`config.mk`:
```
export PLATFORM = asap7
export DESIGN_NAME = pool_window_scheduler
export DESIGN_NICKNAME = d
export VERILOG_FILES = /design/src/rtl/pool_window_scheduler.sv
export SDC_FILE = /design/constraint.sdc
export NUM_CORES = 1
export LEC_CHECK = 0
export BUFFER_PORTS_ARGS = -buffer_cell BUFx2_ASAP7_75t_R
export CAP_MARGIN = 20
export CORE_MARGIN = 1
export CORE_UTILIZATION = 50
export CORNER = BC
export DETAILED_ROUTE_END_ITERATION = 7
export PLACE_DENSITY = 0.8
export SLEW_MARGIN = 30
export SYNTH_ARGS = -nofsm -noshare
export SYNTH_HDL_FRONTEND = slang
export SYNTH_SLANG_ARGS = --single-unit
```
`constraint.sdc`:
```
# times in ps, capacitances in fF
create_clock -name clk -period 630 [get_ports clk]
set_input_delay 94.5 -clock clk [delete_from_list [all_inputs] [get_ports clk]]
set_output_delay 94.5 -clock clk [all_outputs]
set_load 1 [all_outputs]
```
`src/rtl/pool_window_scheduler.sv`:
```
// Sequences a 3x3 max-pool over one square channel: serial window fetch, pool issue, latency wait, result write.
// Optional define POOL_SCHED_PERF_EN adds perf_cycles / perf_stall counters.
`ifndef DATA_WIDTH
`define DATA_WIDTH 32
`endif
`ifndef POOL_SIZE
`define POOL_SIZE (9*`DATA_WIDTH)
`endif

module pool_window_scheduler #(
  parameter int FM_SIZE    = 55,
  parameter int POOL_K     = 3,
  parameter int STRIDE     = 2,
  parameter int OUT_SIZE   = (FM_SIZE - POOL_K) / STRIDE + 1,
  parameter int ADDR_WIDTH = 12,
  parameter int POOL_LAT   = 5
) (
  input  logic                    clk,
  input  logic                    reset,
  input  logic                    start,
  input  logic [ADDR_WIDTH-1:0]   fm_base,
  input  logic [ADDR_WIDTH-1:0]   out_base,
  output logic                    rd_req,
  output logic [ADDR_WIDTH-1:0]   rd_addr,
  input  logic                    rd_valid,
  input  logic [`DATA_WIDTH-1:0]  rd_data,
  output logic                    pool_ena,
  output logic [`POOL_SIZE-1:0]   pool_vector,
  input  logic [`DATA_WIDTH-1:0]  pool_result,
  output logic                    wr_en,
  output logic [ADDR_WIDTH-1:0]   wr_addr,
  output logic [`DATA_WIDTH-1:0]  wr_data,
  input  logic                    wr_ready,
  output logic                    busy,
  output logic                    done
`ifdef POOL_SCHED_PERF_EN
  ,
  output logic [31:0]             perf_cycles,
  output logic [31:0]             perf_stall
`endif
);

  localparam logic [2:0] S_IDLE  = 3'd0;
  localparam logic [2:0] S_FETCH = 3'd1;
  localparam logic [2:0] S_ISSUE = 3'd2;
  localparam logic [2:0] S_WAIT  = 3'd3;
  localparam logic [2:0] S_WRITE = 3'd4;
  localparam logic [2:0] S_DONE  = 3'd5;

  localparam int K_LAST = POOL_K * POOL_K - 1;
  localparam int LAT_W  = $clog2(POOL_LAT + 1);
  localparam logic [ADDR_WIDTH-1:0] A_FM     = ADDR_WIDTH'(FM_SIZE);
  localparam logic [ADDR_WIDTH-1:0] A_STRIDE = ADDR_WIDTH'(STRIDE);
  localparam logic [ADDR_WIDTH-1:0] A_OUT    = ADDR_WIDTH'(OUT_SIZE);
  localparam logic [ADDR_WIDTH-1:0] A_LAST   = ADDR_WIDTH'(OUT_SIZE - 1);

  logic [2:0]              r_state;
  logic [ADDR_WIDTH-1:0]   r_fmBase;
  logic [ADDR_WIDTH-1:0]   r_outBase;
  logic [ADDR_WIDTH-1:0]   r_ox;
  logic [ADDR_WIDTH-1:0]   r_oy;
  logic [3:0]              r_k;
  logic [1:0]              r_kRow;
  logic [1:0]              r_kCol;
  logic [LAT_W-1:0]        r_latCnt;
  logic [`POOL_SIZE-1:0]   r_vec;
  logic [`DATA_WIDTH-1:0]  r_wrData;

  logic [ADDR_WIDTH-1:0]   w_rowOff;
  logic [ADDR_WIDTH-1:0]   w_rdAddr;
  logic [ADDR_WIDTH-1:0]   w_wrAddr;
  logic                    w_lastPos;

  // Window row/column within the 3x3 are tracked directly, avoiding a divide-by-3 of k.
  assign w_rowOff  = r_oy * A_STRIDE + {{(ADDR_WIDTH-2){1'b0}}, r_kRow};
  assign w_rdAddr  = r_fmBase + w_rowOff * A_FM + r_ox * A_STRIDE + {{(ADDR_WIDTH-2){1'b0}}, r_kCol};
  assign w_wrAddr  = r_outBase + r_oy * A_OUT + r_ox;
  assign w_lastPos = (r_ox == A_LAST) && (r_oy == A_LAST);

  assign rd_req      = (r_state == S_FETCH);
  assign rd_addr     = rd_req ? w_rdAddr : '0;
  assign pool_ena    = (r_state == S_ISSUE);
  assign pool_vector = r_vec;
  assign wr_en       = (r_state == S_WRITE);
  assign wr_addr     = wr_en ? w_wrAddr : '0;
  assign wr_data     = r_wrData;
  assign busy        = (r_state == S_FETCH) || (r_state == S_ISSUE) ||
                       (r_state == S_WAIT)  || (r_state == S_WRITE);
  assign done        = (r_state == S_DONE);

  always_ff @(posedge clk or negedge reset) begin
    if (!reset) begin
      r_state   <= S_IDLE;
      r_fmBase  <= '0;
      r_outBase <= '0;
      r_ox      <= '0;
      r_oy      <= '0;
      r_k       <= '0;
      r_kRow    <= '0;
      r_kCol    <= '0;
      r_latCnt  <= '0;
      r_vec     <= '0;
      r_wrData  <= '0;
    end else begin
      case (r_state)
        S_IDLE: begin
          if (start) begin
            r_fmBase  <= fm_base;
            r_outBase <= out_base;
            r_ox      <= '0;
            r_oy      <= '0;
            r_k       <= '0;
            r_kRow    <= '0;
            r_kCol    <= '0;
            r_state   <= S_FETCH;
          end
        end
        S_FETCH: begin
          if (rd_valid) begin
            for (int i = 0; i <= K_LAST; i++) begin
              if (r_k == 4'(i)) r_vec[i*`DATA_WIDTH +: `DATA_WIDTH] <= rd_data;
            end
            if (r_k == 4'(K_LAST)) begin
              r_k     <= '0;
              r_kRow  <= '0;
              r_kCol  <= '0;
              r_state <= S_ISSUE;
            end else begin
              r_k <= r_k + 4'd1;
              if (r_kCol == 2'(POOL_K - 1)) begin
                r_kCol <= '0;
                r_kRow <= r_kRow + 2'd1;
              end else begin
                r_kCol <= r_kCol + 2'd1;
              end
            end
          end
        end
        S_ISSUE: begin
          r_latCnt <= '0;
          r_state  <= S_WAIT;
        end
        S_WAIT: begin
          if (r_latCnt == LAT_W'(POOL_LAT - 1)) begin
            r_wrData <= pool_result;
            r_state  <= S_WRITE;
          end else begin
            r_latCnt <= r_latCnt + 1'b1;
          end
        end
        S_WRITE: begin
          if (wr_ready) begin
            if (w_lastPos) begin
              r_state <= S_DONE;
            end else begin
              if (r_ox == A_LAST) begin
                r_ox <= '0;
                r_oy <= r_oy + 1'b1;
              end else begin
                r_ox <= r_ox + 1'b1;
              end
              r_state <= S_FETCH;
            end
          end
        end
        S_DONE:  r_state <= S_IDLE;
        default: r_state <= S_IDLE;
      endcase
    end
  end

`ifdef POOL_SCHED_PERF_EN
  logic [31:0] r_perfCycles;
  logic [31:0] r_perfStall;

  // Both counters saturate and are cleared only by reset or an accepted start.
  always_ff @(posedge clk or negedge reset) begin
    if (!reset) begin
      r_perfCycles <= '0;
      r_perfStall  <= '0;
    end else if ((r_state == S_IDLE) && start) begin
      r_perfCycles <= '0;
      r_perfStall  <= '0;
    end else begin
      if (busy && (r_perfCycles != 32'hFFFF_FFFF)) r_perfCycles <= r_perfCycles + 32'd1;
      if ((((r_state == S_FETCH) && !rd_valid) || ((r_state == S_WRITE) && !wr_ready)) &&
          (r_perfStall != 32'hFFFF_FFFF))
        r_perfStall <= r_perfStall + 32'd1;
    end
  end

  assign perf_cycles = r_perfCycles;
  assign perf_stall  = r_perfStall;
`endif

endmodule

```
# After elaboration in Yosys (flattened, before gate mapping)
# Index checks and enable logic that the tools add are counted.
[totals]
regBits = 382
in_bits = 93
output_inout_bits = 349
word_cells = 118
[op_classes]
n_addsub = 12
mul = 2
n_eq_ne = 26
mux = 33
reduce_logical = 26
[ops]
columns = ["op", "count"]
rows = [
  ["2-to-1 mux 12 bit", 9],
  ["adder 12 bit", 4],
  ["case mux 12 bit (2 select lines)", 2],
  ["AND reduction 3 bit", 10],
  ["adder 12 x 1 -> 12 bit (second input constant)", 2],
  ["adder 12 x 2 -> 12 bit", 2],
  ["equality test 12 x 5 -> 1 bit (second input constant)", 2],
  ["2-to-1 mux 3 bit", 7],
  ["equality test 4 x 3 -> 1 bit (second input constant)", 4],
  ["case mux 3 bit (5 select lines)", 1],
  ["2-to-1 mux 2 bit", 7],
  ["multiplier 12 x 5 -> 12 bit (second input constant)", 1],
  ["multiplier 12 x 6 -> 12 bit (second input constant)", 1],
  ["2-to-1 mux 4 bit", 3],
  ["inequality test 2 x 1 -> 1 bit (second input constant)", 5],
  ["AND reduction 5 bit", 2],
  ["equality test 3 bit (second input constant)", 3],
  ["equality test 4 x 2 -> 1 bit (second input constant)", 2],
  ["case mux 2 bit (2 select lines)", 2],
  ["case mux 4 bit (2 select lines)", 1],
  ["AND reduction 4 bit", 2],
  ["equality test 3 x 2 -> 1 bit (second input constant)", 2],
  ["inequality test 2 bit (second input constant)", 3],
  ["case mux 3 bit (2 select lines)", 1],
  ["other kinds (14)", 21],
]

# Longest topological paths before layout
# Gate-level depths: netlist of the first run.
[logic_depth]
ltp_word = 6
mapped_depth = 20
ltp_nobuf = 18

# Worst setup path after synthesis of the first run
# Ideal clock, no wire load.
[synth_path]
kind = "register to output"
startpoint = "register r_oy[1]"
endpoint = "output port rd_addr[11]"
t_arrival_ps = 571.7
required_ps = 535.5
path_slack_ps = -36.2
stages_incl_launch_ff = 20
path_buffers = 2
path_cell_list = "DFFASRHQNx1 -> BUFx2 -> OR5x1 -> BUFx2 -> OR2x2 -> XNOR2x2 -> INVx1 -> FAx1 -> MAJx2 -> INVx1 -> OR3x1 -> FAx1 -> FAx1 -> OA22x2 -> OA221x2 -> AOI211x1 -> MAJx2 -> MAJx2 -> XNOR2x2 -> AND2x2"
[synth_between]
elab_chain_len = 6
[synth_lines]
columns = ["item", "line_no", "source"]
rows = [
  ["start: declaration", "61", "logic [ADDR_WIDTH-1:0] r_oy;"],
  ["start signal: assignment", "158", "r_oy <= r_oy + 1'b1;"],
  ["adder 12 x 2 -> 12 bit", "75", "assign w_rowOff = r_oy * A_STRIDE + {{(ADDR_WIDTH-2){1'b0}}, r_kRow};"],
  ["multiplier 12 x 6 -> 12 bit", "76", "assign w_rdAddr = r_fmBase + w_rowOff * A_FM + r_ox * A_STRIDE + {{(ADDR_WIDTH-2){1'b0}}, r_kCol};"],
  ["adder 12 bit (2 in a row)", "76", ""],
  ["adder 12 x 2 -> 12 bit", "76", ""],
  ["2-to-1 mux 12 bit", "81", "assign rd_addr = rd_req ? w_rdAddr : '0;"],
  ["end: declaration", "24", "output logic [ADDR_WIDTH-1:0] rd_addr,"],
]
# Every way passes these cells.

# Final worst setup path of the first run
# Same ends and word-level chain as after synthesis.

==> impl_metrics.py, run 1 <==
metrics = {
    "finish": {
        "stdcell_area_um2": 360,
        "drive_gt1_share_pct": 30.9,
        "n_antenna_cell": 0,
        "utilization_pct": 61.9,
        "area_delta_synth_final_pct": 22.7,
        "fin_nets": 3069,
    },
    "placement": {
        "gp_congestion": 0.591,
        "io_buffers": 441,
        "dpl.hpwl_um": 5140,
        "postPlaceCellArea_um2": 342,
    },
    "detailed_routing": {
        "detail_route.wirelength_um": 7100,
        "routedLengthm2_um": 2300,
        "drc": 0,
        "avgViaCountPerCell": 6.88,
        "vias": 21300,
        "final_antenna_net_count": 0,
        "dr.pass1.iters": 4,
        "m4_length_um": 1040,
        "wl_m3_um": 3480,
        "post_drt_wl_per_cell_um": 2.29,
        "dr.first_iter.drc_count": 597,
    },
    "worst_setup_path": {
        "cp-end-kind": "primary output",
        "path_max_fanout": 5,
        "cp-start-kind": "flip-flop",
        "cp.arrival_ps": 575,
        "crit_type": "reg2out",
        "cp.required_ps": 536,
    },
    "sta": {
        "finalCritPeriodShare_pct": 106,
        "rsz0062_at_grt": "true",
        "hold_viol": 0,
        "period_minus_slack_ps": 669,
        "whs_ps": 31.2,
        "final-setup-viol-count": 4,
        "fin_skew_ps": 6.80,
        "fin_ws_ps": -39.3,
        "slew_headroom_pct": 33.2,
        "fin_setup_tns_ps": -97.0,
        "drv_slew": 0,
        "fmaxAchievable_mhz": 1490,
        "tightest_slew_ps": 214,
    },
    "die": {
        "die_w_um": 26.2,
        "die_area_um2": 688,
        "start_util_pct": 50.5,
        "placementRows": 89,
        "core_um2": 581,
        "boundaryPins": 442,
        "die_h_um": 26.2,
    },
    "synthesis": {
        "ys_ff_latch": 382,
        "synth_cell_types": 38,
        "syn_area_um2": 293,
        "netlist.top_cell.by_area": "DFFASRHQNx1",
        "synth-seq-area-share_pct": 49.4,
        "postSynthAreaPerCell_um2": 0.140,
        "synth-async-reset-ratio_pct": 100,
        "synthTopCellsByArea": "DFFASRHQNx1 49%, AO21x1 9.3%, NOR2x1 8.2%",
        "netlist.area_leader.share_pct": 49.4,
        "synth.most_common_cell": "INVx1",
        "synth_flop_cell": "DFFASRHQNx1",
        "synthCells": 2092,
        "yosys_warnings": 1,
        "yosys-top-cells-count": "422 x INVx1, 382 x DFFASRHQNx1, 312 x AO21x1, 276 x NOR2x1, 127 x BUFx2",
    },
    "global_routing": {
        "grt_pass1_vias": 19600,
        "grtUsageTotal_pct": 12.0,
        "overflow": 0,
        "grt_pass1_wl_um": 10800,
        "grt_max_degree": 119,
    },
    "power": {
        "p_sw_share_pct": 35.9,
        "worst_ir_drop_vdd_v": 0.00723,
        "power_frac_seq_pct": 29.5,
        "internal-power_mw": 2.99,
        "total_power_mw": 4.67,
        "combPwrFrac_pct": 55.5,
        "p_switching_mw": 1.68,
        "clockPowerShare_pct": 14.9,
        "leakagePower_nw": 217,
        "power_density_nw_per_um2": 13000,
    },
    "run_status": {
        "status": "finished, violations left",
        "violations": "negative setup slack",
    },
    "clock_tree": {
        "cts_hold_buf": 0,
        "htreeDepth": 1,
        "cts_made_buffers": 21,
        "cts_tree": "done",
        "clock_path_buffers": 3,
        "cts_root_buf": "BUFx8",
        "clock_sinks": 382,
        "clk_latency_ps": 71,
        "cts.clk_slew.worst_paths_ps": 15,
    },
    "flow_run": {
        "cap_violations": 0,
    },
    "min_path": {
        "hp-class": "in2async",
    },
}
==> area by class of cell <==
| cell class | instances | area (µm²) |
|---|---|---|
| multi-input combinational | 1149 | 120 |
| inverter | 424 | 18.7 |
| clock buffer | 30 | 8.06 |
| fill | 2732 | 221 |
| clock inverter | 8 | 0.685 |
| sequential | 382 | 145 |
| tie | 382 | 16.7 |
| tap | 178 | 5.19 |
| timing repair buffer | 549 | 45.4 |
==> cell families (layout without fill, tap and decap cells) <==
kind of cell             after synthesis  count (layout)  share of synthesized area, %
buffers and inverters                560            1011                          9.78
XOR/XNOR                              95              95                          5.19
flip-flops                           382             382                          49.4
adder cells (fa/ha/maj)               86              86                          5.51
AO/OA/AOI/OAI                        461             461                          14.8
AND/OR/NAND/NOR                      507             507                          15.3
other                                  1             382                        0.0149
==> cell usage in the layout (no fill, tap or decap), drive strengths merged, types with 6 or more instances in the layout <==
cell and count:
AND4 9, MAJ 19, OR2 15, NAND2 86, INV 432, FA 67
OA21 107, AND2 49, NOR2 276, XOR2 25, OAI21 13, OR4 7
OA211 6, OR3 27, AND3 32, TIEHI 382, AO21 312, BUF 579
DFFASRHQN 382, XNOR2 70, AOI21 11
==> critical path, stage by stage, from the launching register on <==
cell and delay [ps]:
DFFASRHQNx1 47, OR5x1 47, OR3x1 29, AO21x2 26, FAx1 33, INVx1 13, FAx1 53, FAx1 56
FAx1 27, XNOR2x2 27, XNOR2x2 25, XNOR2x2 21, XNOR2x2 25, XNOR2x2 21, XNOR2x2 24, AND2x2 14
BUFx3 13
==> power by group through the flow <==
stage / registers [mW] / logic, mW / clock network, mW
3_3_place_gp: 1.39 / 2.33 / 0
3_5_place_dp: 1.40 / 2.35 / 0
6_report: 1.38 / 2.59 / 0.698
5_1_grt: 1.39 / 2.69 / 0.728
4_1_cts: 1.38 / 2.51 / 0.704
2_1_floorplan: 1.36 / 1.90 / 0
==> routing by layer <==
metal	global-route usage, %	vias to the layer above	part of all wire (%)
M5	3.01	0	4.0
M4	3.70	290	15
M3	24.3	1826	49
M1	-	7463	-
M2	28.0	11800	32
M7	0	-	0
M6	0	0	0
==> per-stage QoR <==
| stage | worst slack, ps | std cells |
|---|---|---|
| 2_1_floorplan | -18.5 | 2473 |
| 3_3_place_gp | -6.83 | 2984 |
| 3_5_place_dp | -9.15 | 2990 |
| 4_1_cts | -41.3 | 3066 |
| 5_1_grt | -56.4 | 3102 |
| 6_report | -39.3 | 3102 |
==> what timing repair did <==
action	in CTS	in global routing
setup endpoints to repair	10	8
cloned	0	0
gates resized for setup	17	12
pin swaps	51	44
setup buffers	38	28
==> worst paths after layout <==
path | slack [ps] | from | end | cells after the start
worst max-delay path | -39 | r_oy[1]$_DFFE_PN0P_ | rd_addr[11] | 16
worst min-delay path | 31 | reset | r_outBase[11]$_DFFE_PN0P_ | 2
worst max register to register | 224 | r_state[2]$_DFFE_PN0P_ | pool_vector[6]$_DFFE_PN0P_ | 8
worst min register to register | 46 | r_latCnt[1]$_DFFE_PN0P_ | r_latCnt[1]$_DFFE_PN0P_ | 1
min in group clk | 34 | pool_result[24] | wr_data[24]$_DFFE_PN0P_ | 2
max in group asynchronous | 398 | reset | pool_vector[30]$_DFFE_PN0P_ | 4
==> flip-flops by register name, indices dropped and copies added, names as in the netlist <==
register and flops:
r_ox 12, r_kRow 2, r_fmBase 12, wr_data 32, r_outBase 12, r_oy 12
r_latCnt 3, r_kCol 2, pool_vector 288, r_state 3, r_k 4
Power figures use the tool's default switching activity.
==> run 2, diff against run 1 <==
--- a/config.mk
+++ b/config.mk
@@ -5,7 +5,7 @@
 export SDC_FILE = /design/constraint.sdc
 export NUM_CORES = 1
 export LEC_CHECK = 0
-export BUFFER_PORTS_ARGS = -buffer_cell BUFx2_ASAP7_75t_R
+export BUFFER_PORTS_ARGS = -buffer_cell BUFx3_ASAP7_75t_R
 export CAP_MARGIN = 20
 export CORE_MARGIN = 1
 export CORE_UTILIZATION = 50
==> impl_metrics.py, run 2 (synthesis gave the netlist of run 1 again) <==
metrics = {
    "finish": {
        "fin_cells": 3088,
        "largest_reg_flops": 288,
        "num-fill-cells": 2763,
        "n_antenna_cell": 0,
        "area_delta_synth_final_pct": 24.2,
        "final_common_cell": "BUFx3",
        "drive_gt1_share_pct": 30.6,
        "final_cell_mix": "512 x BUFx3, 417 x INVx1, 382 x DFFASRHQNx1, 382 x TIEHIx1, 310 x AO21x1",
        "fin_nets": 3055,
    },
    "die": {
        "core_um2": 581,
        "die_h_um": 26.2,
        "boundaryPins": 442,
        "die_area_um2": 688,
        "die_w_um": 26.2,
        "start_util_pct": 50.5,
        "placementRows": 89,
    },
    "worst_setup_path": {
        "cp.arrival_ps": 574,
        "path_max_fanout": 4,
        "critical_path_buf_inv_count": 2,
        "cp-start-kind": "flip-flop",
        "crit_path_start": "r_oy[0]$_DFFE_PN0P_",
        "critPathTopFamily": "adder cells",
        "cpMaxStageDelayCell": "FAx1",
        "crit_type": "reg2out",
        "cpPeakStageDelay_ps": 54,
        "crit_chain": "OR5x1 > OR3x1 > AO21x2 > FAx1 > FAx1 > FAx1 > FAx1 > BUFx3 > OA211x2 > AOI211x1 > MAJx2 > MAJx2 > XNOR2x2 > AND2x2 > BUFx3",
        "crit_top_cell": "FAx1",
        "rr_worst_depth": 8,
        "cp.required_ps": 536,
        "reg2reg_from": "r_state[2]$_DFFE_PN0P_",
        "r2r-end": "pool_vector[198]$_DFFE_PN0P_",
        "reg2reg_slack_ps": 242,
        "cp-end-kind": "primary output",
    },
    "detailed_routing": {
        "routedLengthm2_um": 2350,
        "dr.first_iter.drc_count": 689,
        "detail_route.wirelength_um": 7110,
        "post_drt_wl_per_cell_um": 2.30,
        "drc": 0,
        "vias": 21100,
        "wl_m3_um": 3450,
        "avgViaCountPerCell": 6.83,
        "m4_length_um": 1030,
        "dr.pass1.iters": 4,
        "final_antenna_net_count": 0,
    },
    "placement": {
        "dp.cells": 2991,
        "io_buffers": 441,
        "place_ws_ps": -15.2,
        "gp_congestion": 0.591,
        "dpl.hpwl_um": 5260,
    },
    "clock_tree": {
        "clock_sinks": 382,
        "htreeDepth": 1,
        "clk_latency_ps": 73,
        "cts_hold_buf": 0,
        "cts.clk_slew.worst_paths_ps": 16,
        "cts_tree": "done",
        "cts_root_buf": "BUFx8",
        "clock_path_buffers": 3,
        "cts_made_buffers": 21,
    },
    "sta": {
        "rsz0062_at_grt": "true",
        "fin_setup_tns_ps": -87.7,
        "hold_viol": 0,
        "finalCritPeriodShare_pct": 106,
        "drv_slew": 0,
        "final-setup-viol-count": 4,
        "fin_skew_ps": 7.12,
        "period_minus_slack_ps": 668,
        "fin_ws_ps": -38.5,
        "whs_ps": 26.8,
        "slew_headroom_pct": 34.4,
        "fmaxAchievable_mhz": 1500,
        "tightest_slew_ps": 210,
    },
    "run_status": {
        "status": "finished, violations left",
        "violations": "negative setup slack",
    },
    "power": {
        "total_power_mw": 4.74,
        "leakagePower_nw": 231,
        "worst_ir_drop_vdd_v": 0.00855,
        "power_density_nw_per_um2": 13000,
    },
    "global_routing": {
        "grt_pass1_wl_um": 10900,
        "overflow": 0,
        "grtUsageTotal_pct": 12.2,
        "grt_max_degree": 109,
        "grt_pass1_vias": 19400,
    },
    "min_path": {
        "hp-class": "in2async",
    },
    "flow_run": {
        "cap_violations": 0,
    },
}
[run 2: cell types whose count changed in the layout (fill, tap and decap cells not counted), moves of 2 or more]
cell     before  now
BUFx4f        0    2
BUFx16f      29   26
INVx4         0    2
BUFx6f       10    7
BUFx12        7    4
BUFx2       434    2
INVx3         9    2
INVx5         1    6
BUFx3        91  512
BUFx12f       1    4
[run 2: through the flow]
step                cell area (µm²)  util (%)
global route                    364      62.7
CTS                             362      62.2
floorplan                       310         -
finish                          364      62.7
global placement                347      59.6
detailed placement              349      60.1
[run 2: metal layers]
metal | share of wire, % | track usage [%] | vias to the layer above
M1 | - | - | 7435
M2 | 33 | 28.5 | 11600
M3 | 49 | 24.4 | 1765
M4 | 14 | 3.87 | 279
M5 | 3.9 | 3.01 | 2
M6 | 0 | 0 | 0
M7 | 0 | 0 | -
[run 2: area by class of cell]
type / count / area [µm²] / area share (%)
clock buffer: 29 / 7.73 / 2.12
clock inverter: 9 / 0.904 / 0.248
inverter: 424 / 18.7 / 5.13
multi-input combinational: 1149 / 120 / 33.0
sequential: 382 / 145 / 39.7
tap: 178 / 5.19 / 1.42
tie: 382 / 16.7 / 4.58
timing repair buffer: 535 / 50.0 / 13.7
[run 2: how the worst max path moves through the flow]
stage	endpoint	slack [ps]	cells after the start
global placement	rd_addr[11]	-7	17
detailed placement	rd_addr[11]	-15	17
floorplan	rd_addr[11]	-19	16
global route	rd_addr[11]	-60	15
finish	rd_addr[11]	-38	15
CTS	rd_addr[11]	-40	15
[run 2: worst reg2reg max path: cells and delay by family (launching register included)]
kind            cells  stage delay [ps]
compound gates      1               17
buf+inv             3              122
flops               1               64
simple gates        4              180
[run 2: timing repair]
action                                  4_1_cts  5_1_grt
endpoints found under the setup margin       12        8
setup buffers                                37       20
pin swaps                                    34       33
resized for setup                            10       10
[run 2: power by group]
part | internal (mW) | total, mW | switching [mW]
Combinational | 1.51 | 2.67 | 1.15
Clock | 0.356 | 0.694 | 0.338
Sequential | 1.18 | 1.38 | 0.201
==> run 3, diff against run 2 <==
--- a/config.mk
+++ b/config.mk
@@ -8,10 +8,10 @@
 export BUFFER_PORTS_ARGS = -buffer_cell BUFx3_ASAP7_75t_R
 export CAP_MARGIN = 20
 export CORE_MARGIN = 1
-export CORE_UTILIZATION = 50
+export CORE_UTILIZATION = 51
 export CORNER = BC
 export DETAILED_ROUTE_END_ITERATION = 7
-export PLACE_DENSITY = 0.8
+export PLACE_DENSITY = 0.81
 export SLEW_MARGIN = 30
 export SYNTH_ARGS = -nofsm -noshare
 export SYNTH_HDL_FRONTEND = slang
==> impl_metrics.py, run 3 (synthesis gave the netlist of run 1 again) <==
metrics = {
    "run_status": {
        "status": "finished, violations left",
        "violations": "negative setup slack",
    },
    "clock_tree": {
        "clock_path_buffers": 3,
        "cts_root_buf": "BUFx8",
        "htreeDepth": 1,
        "cts_tree": "done",
        "cts_hold_buf": 0,
        "clk_latency_ps": 73,
        "cts.clk_slew.worst_paths_ps": 15,
        "cts_made_buffers": 21,
        "clock_sinks": 382,
    },
    "finish": {
        "n_antenna_cell": 0,
        "fin_nets": 3061,
        "area_delta_synth_final_pct": 24.7,
        "stdcell_area_um2": 366,
        "num-fill-cells": 2733,
        "utilization_pct": 64.4,
        "final_common_cell": "BUFx3",
        "seq_area_um2": 145,
        "multi_input_area_um2": 121,
        "final_cell_mix": "513 x BUFx3, 416 x INVx1, 382 x DFFASRHQNx1, 382 x TIEHIx1, 311 x AO21x1",
        "fin_cells": 3091,
        "largest_reg_flops": 288,
        "drive_gt1_share_pct": 30.8,
    },
    "sta": {
        "period_minus_slack_ps": 659,
        "rsz0062_at_grt": "true",
        "finalCritPeriodShare_pct": 105,
        "tightest_slew_ps": 198,
        "fmaxAchievable_mhz": 1520,
        "hold_viol": 0,
        "fin_setup_tns_ps": -59.7,
        "fin_skew_ps": 7.91,
        "final-setup-viol-count": 3,
        "fin_ws_ps": -29.0,
        "drv_slew": 0,
        "whs_ps": 20.0,
        "slew_headroom_pct": 38.0,
    },
    "die": {
        "start_util_pct": 51.6,
        "core_um2": 568,
        "boundaryPins": 442,
        "die_h_um": 26.0,
        "die_w_um": 26.0,
        "die_area_um2": 675,
        "placementRows": 88,
    },
    "worst_setup_path": {
        "cp-start-kind": "flip-flop",
        "cp.arrival_ps": 564,
        "cp.required_ps": 536,
        "crit_type": "reg2out",
        "cp-end-kind": "primary output",
        "path_max_fanout": 4,
    },
    "detailed_routing": {
        "dr.pass1.iters": 4,
        "m4_length_um": 1000,
        "detail_route.wirelength_um": 7020,
        "vias": 21100,
        "final_antenna_net_count": 0,
        "dr.first_iter.drc_count": 680,
        "routedLengthm2_um": 2260,
        "wl_m3_um": 3480,
        "drc": 0,
        "post_drt_wl_per_cell_um": 2.27,
        "avgViaCountPerCell": 6.83,
    },
    "global_routing": {
        "grt_pass1_wl_um": 10700,
        "grt_pass1_vias": 19500,
        "overflow": 0,
        "grt_max_degree": 106,
        "grtUsageTotal_pct": 12.2,
    },
    "min_path": {
        "hp-class": "in2async",
    },
    "placement": {
        "postPlaceCellArea_um2": 350,
        "dpl.hpwl_um": 5220,
        "place_ws_ps": -13.3,
        "dp.cells": 2988,
        "gp_congestion": 0.601,
        "io_buffers": 441,
    },
    "flow_run": {
        "cap_violations": 0,
    },
    "power": {
        "power_density_nw_per_um2": 12900,
        "leakagePower_nw": 234,
        "total_power_mw": 4.71,
        "worst_ir_drop_vdd_v": 0.00838,
    },
}
[run 3: path summary, 6_finish.rpt]
kind,start,to,slack [ps],depth (start not counted)
max,r_oy[2]$_DFFE_PN0P_,rd_addr[11],-29,15
min,reset,r_oy[11]$_DFFE_PN0P_,20,1
max reg2reg,r_state[2]$_DFFE_PN0P_,pool_vector[5]$_DFFE_PN0P_,248,9
min reg2reg,r_latCnt[1]$_DFFE_PN0P_,r_latCnt[1]$_DFFE_PN0P_,46,1
max in group asynchronous,reset,pool_vector[5]$_DFFE_PN0P_,466,2
min in group clk,out_base[8],r_outBase[8]$_DFFE_PN0P_,33,2
[run 3: timing repair]
item,in CTS,in global routing
endpoints found under the setup margin,12,8
resized for setup,9,15
setup buffers,39,21
pin swaps,41,40
[run 3: report_power, final]
part           internal, mW  total (mW)  switching (mW)
logic                  1.53        2.67            1.14
registers              1.18        1.38           0.201
clock network         0.330       0.660           0.330
total                  3.04        4.71            1.67
[run 3: final cells by class]
type,instances,share of cell area (%)
well taps,176,1.40
clock inverters,8,0.275
multi-input cells,1149,32.9
inverters,424,5.11
flip-flops and latches,382,39.6
clock buffers,29,1.99
repair buffers,541,14.1
tie cells,382,4.57
[run 3: metal layers]
layer	vias up	global-route usage [%]	part of all wire, %
M7	-	0.0332	0
M3	1729	25.3	50
M6	0	0	0
M5	0	2.72	3.9
M2	11600	28.2	32
M4	320	3.59	14
M1	7443	-	-
[run 3: worst max-delay path, cell delays in order, from the launching register on]
cell,delay (ps)
DFFASRHQNx1,43
OR5x2,47
OR3x1,30
AO21x2,29
FAx1,43
FAx1,53
FAx1,49
FAx1,47
OA22x2,25
OA221x2,18
AOI211x1,17
MAJx2,21
MAJx2,18
XNOR2x2,24
AND2x2,14
BUFx3,13
